File: config.mk
export PLATFORM = ihp-sg13g2
export DESIGN_NAME = control_sequencer
export DESIGN_NICKNAME = d
export VERILOG_FILES = /design/src/rtl/control_sequencer.sv
export SDC_FILE = /design/constraint.sdc
export NUM_CORES = 1
export LEC_CHECK = 0
export ABC_AREA = 1
export ABC_CLOCK_PERIOD_IN_PS = 1590
export BUFFER_PORTS_ARGS = -buffer_cell sg13g2_buf_2
export CORE_ASPECT_RATIO = 1.5
export CORE_UTILIZATION = 40
export CTS_BUF_LIST = sg13g2_buf_8 sg13g2_buf_16
export CTS_CLUSTER_DIAMETER = 30
export DETAILED_ROUTE_END_ITERATION = 10
export PLACE_DENSITY_LB_ADDON = 0.08
export SETUP_SLACK_MARGIN = 0.15
export SLEW_MARGIN = 20
export SYNTH_ARGS = -nofsm -noshare
export SYNTH_HDL_FRONTEND = slang
export SYNTH_SLANG_ARGS = --single-unit
export TNS_END_PERCENT = 30
File: constraint.sdc
create_clock -name clock -period 1.59 [get_ports clock]
set_input_delay 0.477 -clock clock [delete_from_list [all_inputs] [get_ports clock]]
set_output_delay 0.477 -clock clock [all_outputs]
set_load 0.1 [all_outputs]
File: src/rtl/control_sequencer.sv
// Hardwired fetch/execute sequencer for a three-register ALU datapath.
// All strobes are Moore decodes of the registered T-step plus the IR fields.
module control_sequencer #(
    parameter int REG_BITS  = 4,
    parameter int CNT_WIDTH = 16,
    localparam int NREG     = 2**REG_BITS
) (
    input  logic                 clock,
    input  logic                 clear,
    input  logic                 run,
    input  logic [31:0]          ir,
    input  logic                 mem_ready,
    output logic                 pco,
    output logic                 pci,
    output logic                 inc_pc,
    output logic                 mari,
    output logic                 read,
    output logic                 mdri,
    output logic                 mdro,
    output logic                 iri,
    output logic                 ryi,
    output logic                 rzi,
    output logic                 rzlo_o,
    output logic [NREG-1:0]      rego,
    output logic [NREG-1:0]      regi,
    output logic [3:0]           alu_op,
    output logic [2:0]           step,
    output logic                 halted,
    output logic [CNT_WIDTH-1:0] instr_count
);

    typedef enum logic [2:0] {
        IDLE, T0, T1, T2, T3, T4, T5, HALT
    } state_t;

    state_t                state_reg, state_next;
    logic [CNT_WIDTH-1:0]  count_reg;

    logic [4:0]            opcode;
    logic [REG_BITS-1:0]   ra, rb, rc;
    logic [NREG-1:0]       ra_hot, rb_hot, rc_hot;
    logic [3:0]            op_dec;
    logic                  op_legal;
    logic                  unused_ir_bits;

    assign opcode = ir[31:27];
    assign ra     = ir[26 -: REG_BITS];
    assign rb     = ir[26-REG_BITS -: REG_BITS];
    assign rc     = ir[26-2*REG_BITS -: REG_BITS];
    assign unused_ir_bits = ^ir[26-3*REG_BITS:0];

    generate
        for (genvar gi = 0; gi < NREG; gi++) begin : g_hot
            assign ra_hot[gi] = (ra == REG_BITS'(gi));
            assign rb_hot[gi] = (rb == REG_BITS'(gi));
            assign rc_hot[gi] = (rc == REG_BITS'(gi));
        end
    endgenerate

    always_comb begin
        op_dec   = 4'b0000;
        op_legal = 1'b1;
        case (opcode)
            5'b00011: op_dec = 4'b0001;
            5'b00100: op_dec = 4'b0010;
            5'b00101: op_dec = 4'b0011;
            5'b00110: op_dec = 4'b0100;
            5'b00111: op_dec = 4'b0101;
            5'b01000: op_dec = 4'b0110;
            5'b01001: op_dec = 4'b0111;
            5'b01010: op_dec = 4'b1000;
            default:  op_legal = 1'b0;
        endcase
    end

    always_ff @(posedge clock or posedge clear) begin
        if (clear) begin
            state_reg <= IDLE;
            count_reg <= '0;
        end else begin
            state_reg <= state_next;
            if (state_reg == T5)
                count_reg <= count_reg + 1'b1;
        end
    end

    assign instr_count = count_reg;

    always_comb begin
        state_next = state_reg;
        pco    = 1'b0;
        pci    = 1'b0;
        inc_pc = 1'b0;
        mari   = 1'b0;
        read   = 1'b0;
        mdri   = 1'b0;
        mdro   = 1'b0;
        iri    = 1'b0;
        ryi    = 1'b0;
        rzi    = 1'b0;
        rzlo_o = 1'b0;
        rego   = '0;
        regi   = '0;
        alu_op = 4'b0000;
        step   = 3'd7;
        halted = 1'b0;
        case (state_reg)
            IDLE: if (run) state_next = T0;
            T0: begin
                step   = 3'd0;
                pco    = 1'b1;
                mari   = 1'b1;
                inc_pc = 1'b1;
                rzi    = 1'b1;
                alu_op = 4'b1001;
                state_next = T1;
            end
            T1: begin
                // Held through the stall; reloading PC from Z is idempotent.
                step   = 3'd1;
                rzlo_o = 1'b1;
                pci    = 1'b1;
                read   = 1'b1;
                mdri   = 1'b1;
                if (mem_ready) state_next = T2;
            end
            T2: begin
                step = 3'd2;
                mdro = 1'b1;
                iri  = 1'b1;
                state_next = T3;
            end
            T3: begin
                step = 3'd3;
                if (op_legal) begin
                    rego = rb_hot;
                    ryi  = 1'b1;
                    state_next = T4;
                end else begin
                    state_next = HALT;
                end
            end
            T4: begin
                step   = 3'd4;
                rego   = rc_hot;
                alu_op = op_dec;
                rzi    = 1'b1;
                state_next = T5;
            end
            T5: begin
                step   = 3'd5;
                rzlo_o = 1'b1;
                regi   = ra_hot;
                state_next = run ? T0 : IDLE;
            end
            HALT: halted = 1'b1;
            default: state_next = IDLE;
        endcase
    end

endmodule

==> results of run 1 <==
## through the flow
stage | setup slack (ns) | utilization [%] | hold WS [ns] | TNS [ns] | cells
6_report | -0.2933 | 87.37 | 0.2860 | -4.612 | 353
5_1_grt | -0.3494 | 87.37 | 0.3107 | -6.730 | 353
4_1_cts | -0.2172 | 85.79 | 0.2904 | -3.485 | 351
3_5_place_dp | -0.3265 | 78.40 | 0.2829 | -5.166 | 335
3_3_place_gp | -0.3151 | 78.40 | 0.2651 | -4.970 | 335
2_1_floorplan | -0.5128 | - | 0.3176 | -16.86 | 227
## layer usage
metal / up-vias / wire length, um
Metal5: - / 0
Metal4: 0 / 772
Metal3: 110 / 3175
Metal2: 923 / 5402
Metal1: 1017 / -
## power breakdown
group | total (W) | switching [W] | internal [W]
Clock | 0.000361 | 0.000124 | 0.000237
Sequential | 0.000877 | 0.0000841 | 0.000793
Combinational | 0.00202 | 0.00141 | 0.000604
Total | 0.00325 | 0.00162 | 0.00163
## path summary, 6_finish.rpt
check                               startpoint               to  slack [ns]  cells after the start
worst max-delay path                    ir[30]          rego[4]       -0.29                     11
worst min-delay path            instr_count[3]   instr_count[3]        0.29                      1
worst max register to register    state_reg[1]  instr_count[14]        0.36                      9
worst min register to register  instr_count[3]   instr_count[3]        0.29                      1
max in group asynchronous                clear  instr_count[12]        0.69                      3
min in group asynchronous                clear     state_reg[1]        0.66                      2
## synthesized netlist by cell type (all sizes together)
master	number
and3	1
o21ai	5
nor4	1
nor2b	8
nand4	17
nor3	27
buf	13
nand3	22
xor2	6
nor2	21
dfrbpq	19
inv	29
nand2	38
nand2b	2
a21oi	10
xnor2	8
## final cells by class
class	count	area, um^2
inverters	29	212.3
fillers	211	840.1
clock buffers	5	117.9
repair buffers	131	2693
clock inverters	3	16.33
flip-flops and latches	19	934.4
multi-input cells	166	1838
## cell families after synthesis
family | share of synthesized area [%]
flip-flops | 33.31
AO/OA/AOI/OAI | 5.260
AND/OR/NAND/NOR | 43.77
buffers and inverters | 10.39
XOR/XNOR | 7.273
## repair_timing
item	in CTS	in global routing
gates resized for setup	52	14
setup endpoints to repair	42	43
pin swaps	23	14
hold buffers	0	0
setup buffers	8	2
==> metrics.yaml, run 1 <==
via_count: 2050
use_metal4_pct: 0.7760
seq_area_frac_synth_pct: 33.31
max_cap_viol_count: 0
critPathLaunchType: "input port"
ys_warn_count: 1
critical_path.top_delay_family: "simple AND/OR/NAND/NOR gates"
synth_cells: 227
grtUsagemetal3_pct: 10.02
path_buf_inv: 4
synth_fp_nets: 263
cts_sinks: 19
drv_fanout: 0
rows: 26
clockRootBuffer: "buf_8"
finalMaxSlewViolations: 0
fin_crit_sh_pct: 118.4
drive_gt1_share_pct: 53.54
synth_top_area_share_pct: 33.31
cts_tree: "built"
slew_headroom_pct: 89.47
grt_busiest_layer: "Metal2"
use_metal2_pct: 25.17
placed_cell_area_mm2: 0.005215
cpPeakStageDelay_ns: 0.13
cts_made_buffers: 5
cp_max_fo: 4
final_area_mm2: 0.005812
grt_max_degree: 9
largest_reg_flops: 16
avgSynthCellArea_um2: 12.31
fin_ws_ns: -0.2933
drt_first_pass_iters: 4
io_pins: 103
grt_pass1_wl_mm: 13.32
cp.required_ns: 1.11
grt_pass1_vias: 1924
leakage_nw: 145.8
critPathMostFrequentCell: "nand2_2"
antenna_found_initial: 0
cp-end-kind: "output pin"
io_buffer_count: 87
ys_types: 25
synth_top_area_cell: "dfrbpq_1"
start_util_pct: 42.01
die_w_um: 103.2
critPathKind: "input port to output pin"
diodes: 0
drtIter0Drc: 240
rsz0062_at_grt: "yes"
path_clk_slew_ns: 0.03
place_congestion: 0.5243
dieArea_mm2: 0.01418
violations: "setup timing"
hp-class: "flop to flop"
p_total_w: 0.003254
drc_errors: 0
tightest_slew_ns: 0.2640
mappedNetlistArea_mm2: 0.002794
wl_mm: 9.350
synth_seq_cells: 19
fin_nets: 388
finalHoldViolations: 0
fmax_ghz: 0.5310
grt_overflow: 0
final_cell_mix: "buf_2 (55), buf_16 (38), nand2_2 (26)"
final_common_cell: "buf_2"
avgViaCountPerCell: 5.807
fp.dieH_um: 137.4
dp_hpwl_mm: 6.816
ctsLongestPathBuffers: 2
cp_cell_sequence: "buf_16, inv_8, nor2_2, nand2_2, nand2_2, nor2_2, a21oi_2, buf_2, nand4_1, nand2_2, buf_16"
wire_per_inst_um: 26.49
synth_area_leaders: "dfrbpq_1 (33%), nand2_1 (8.6%), nor3_1 (8.1%)"
finClkSkew_ns: 0.002694
crit_arrival_ns: 1.41
antenna_left: 0
setup_viol: 20
syn_to_final_growth_pct: 108.0
grt_usage_pct: 8.480
irDropWorstVdd_mv: 8.749
htreeDepth: 2
nWellTaps: 0
period_needed_ns: 1.883
core-area_mm2: 0.006652
clk_latency_ns: 0.14
status: "finished with violations"
slowest_stage: "a21oi_2"
p_per_area_mw_per_mm2: 559.9
Note: power is estimated with default switching activity, not from simulation.
==> run 2, diff against run 1 <==
Settings changed: CORE_UTILIZATION 40 to 42.
==> run 2 against run 1 <==
  * The flow still finishes with violations (setup timing)
  * Critical path depth stayed put
  * Setup slack got worse by 0.18 ns
  * Worst hold slack worse by 0.011 ns
  * Power grew 3.0%
  * First-iteration DRC count decreased by 21%
  * Register-to-register slack barely moved
  * Fmax decreased by 8.7%
  * Critical path type unchanged
==> metrics.yaml, run 2 (synthesis gave the netlist of run 1 again) <==
rsz0062_at_grt: "yes"
finalMaxSlewViolations: 0
crit_arrival_ns: 1.59
avgViaCountPerCell: 6.019
cp.depth: 11
grtUsagemetal3_pct: 10.74
combPwrFrac_pct: 63.0
slew_headroom_pct: 88.10
critical_path.top_delay_family: "simple AND/OR/NAND/NOR gates"
syn_to_final_growth_pct: 111.4
worstReg2RegEnd: "instr_count[14]"
fill_cells: 171
cp.required_ns: 1.11
dieArea_mm2: 0.01370
wire_per_inst_um: 28.48
p_switching_w: 0.001654
cts_hold_buf: 0
core-area_mm2: 0.006510
ctsLongestPathBuffers: 2
dp_hpwl_mm: 6.986
holdPathStages: 1
holdWs_ns: 0.2747
p_clk_share_pct: 10.7
start_util_pct: 42.92
path_buf_inv: 4
drt_first_pass_iters: 4
finClkSkew_ns: 0.003458
slowest_stage: "nand4_1"
switching_share_pct: 49.38
violations: "setup timing"
period_needed_ns: 2.063
critPathMostFrequentCell: "nand2_2"
clk_latency_ns: 0.14
tightest_slew_ns: 0.2984
holdPathEnd: "instr_count[15]"
intPower_w: 0.001696
cp-end-kind: "output pin"
irDropWorstVdd_mv: 10.45
nWellTaps: 0
grt_pass1_vias: 2061
io_pins: 103
final_cell_mix: "buf_2 (55), buf_16 (39), buf_1 (31)"
cpPeakStageDelay_ns: 0.18
largest_reg_flops: 16
grt_pass1_wl_mm: 14.46
hold_path.startpoint: "instr_count[15]"
use_metal4_pct: 0.7405
rrSetupSlack_ns: 0.36
setup_viol: 23
drc_errors: 0
place_congestion: 0.5378
cp_cell_sequence: "buf_8, inv_1, nor2_1, nand2_1, nand2_2, nor2_2, a21oi_2, buf_1, nand4_1, nand2_2, buf_16"
clockRootBuffer: "buf_8"
grt_overflow: 0
finalHoldViolations: 0
grt_busiest_layer: "Metal2"
r2r.worst_path.cells: 9
fp.dieH_um: 134.9
diodes: 0
startpoint: "ir[28]"
p_seq_share_pct: 26.3
drv_fanout: 0
antenna_left: 0
io_buffer_count: 87
via_count: 2167
htreeDepth: 2
grt_max_degree: 9
cts_sinks: 19
fmax_ghz: 0.4847
fin_ws_ns: -0.4731
path_clk_slew_ns: 0.03
status: "finished with violations"
cts_made_buffers: 5
p_total_w: 0.003350
p_per_area_mw_per_mm2: 567.1
die_w_um: 101.6
drive_gt1_share_pct: 50.83
fin_nets: 395
final_common_cell: "buf_2"
r2r-start: "state_reg[1]"
drtIter0Drc: 189
hp-class: "flop to flop"
use_metal2_pct: 30.03
critPathKind: "input port to output pin"
critPathLaunchType: "input port"
rows: 26
max_cap_viol_count: 0
antenna_found_initial: 0
cp_max_fo: 6
leakage_nw: 137.1
wl_mm: 10.25
fin_crit_sh_pct: 129.8
grt_usage_pct: 9.554
cts_tree: "built"
[run 2: changes by cell type in the layout (fill, tap and decap cells not counted)]
cell	previous run	this run
buf_1	25	31
inv_2	4	0
nor2_2	12	10
inv_1	22	26
inv_4	4	3
inv_8	2	3
nand2_1	12	13
nor2_1	9	11
buf_8	16	18
buf_16	38	39
nand2_2	26	25
buf_4	2	0
[run 2: worst max path at each step]
stage,end,slack (ns)
after floorplan,regi[0],-0.51
after global placement,rego[12],-0.34
after detailed placement,rego[12],-0.36
after CTS,rego[15],-0.27
after global routing,rego[15],-0.55
final,rego[6],-0.47
[run 2: layout make-up]
class / instances / area [um^2] / share of cell area (%)
clock buffers: 5 / 117.9 / 1.996
clock inverters: 3 / 16.33 / 0.2764
inverters: 29 / 212.3 / 3.593
multi-input cells: 166 / 1827 / 30.93
flip-flops and latches: 19 / 934.4 / 15.82
repair buffers: 138 / 2800 / 47.39
[run 2: per-layer routing]
metal	vias to the layer above	routed length (um)
Metal2	1016	6010
Metal3	112	3358
Metal1	1037	-
Metal4	2	882
Metal5	-	0
[run 2: stage by stage]
step                setup TNS [ns]  cell area [um^2]  worst slack, ns  utilization [%]  std cells
floorplan                   -16.86              2959          -0.5128                -        227
global placement            -5.342              5251          -0.3422            80.66        338
detailed placement          -5.733              5251          -0.3565            80.66        338
CTS                         -4.337              5737          -0.2685            88.13        355
global route                -10.75              5908          -0.5520            90.75        360
finish                      -7.887              5908          -0.4731            90.75        360
[run 2: power groups by stage]
| stage | clock network (W) | registers [W] | logic (W) |
|---|---|---|---|
| floorplan | 0 | 0.00105 | 0.00117 |
| global placement | 0 | 0.000879 | 0.00182 |
| detailed placement | 0 | 0.000883 | 0.00184 |
| CTS | 0.000363 | 0.000879 | 0.00193 |
| global route | 0.000383 | 0.000894 | 0.00219 |
| finish | 0.000360 | 0.000880 | 0.00211 |
[run 2: repair_timing]
action	4_1_cts	5_1_grt
endpoints found under the setup margin	46	46
gates resized for setup	49	21
pin swaps	21	18
setup buffers	9	5
[run 2: worst register-to-register path: cells and delay by family, from the launching register on]
| kind | cells | stage delay [ns] |
|---|---|---|
| and+or+nand+nor | 5 | 0.53 |
| buffers and inverters | 3 | 0.23 |
| DFF | 1 | 0.23 |
| xor gates and xnor gates | 1 | 0.12 |
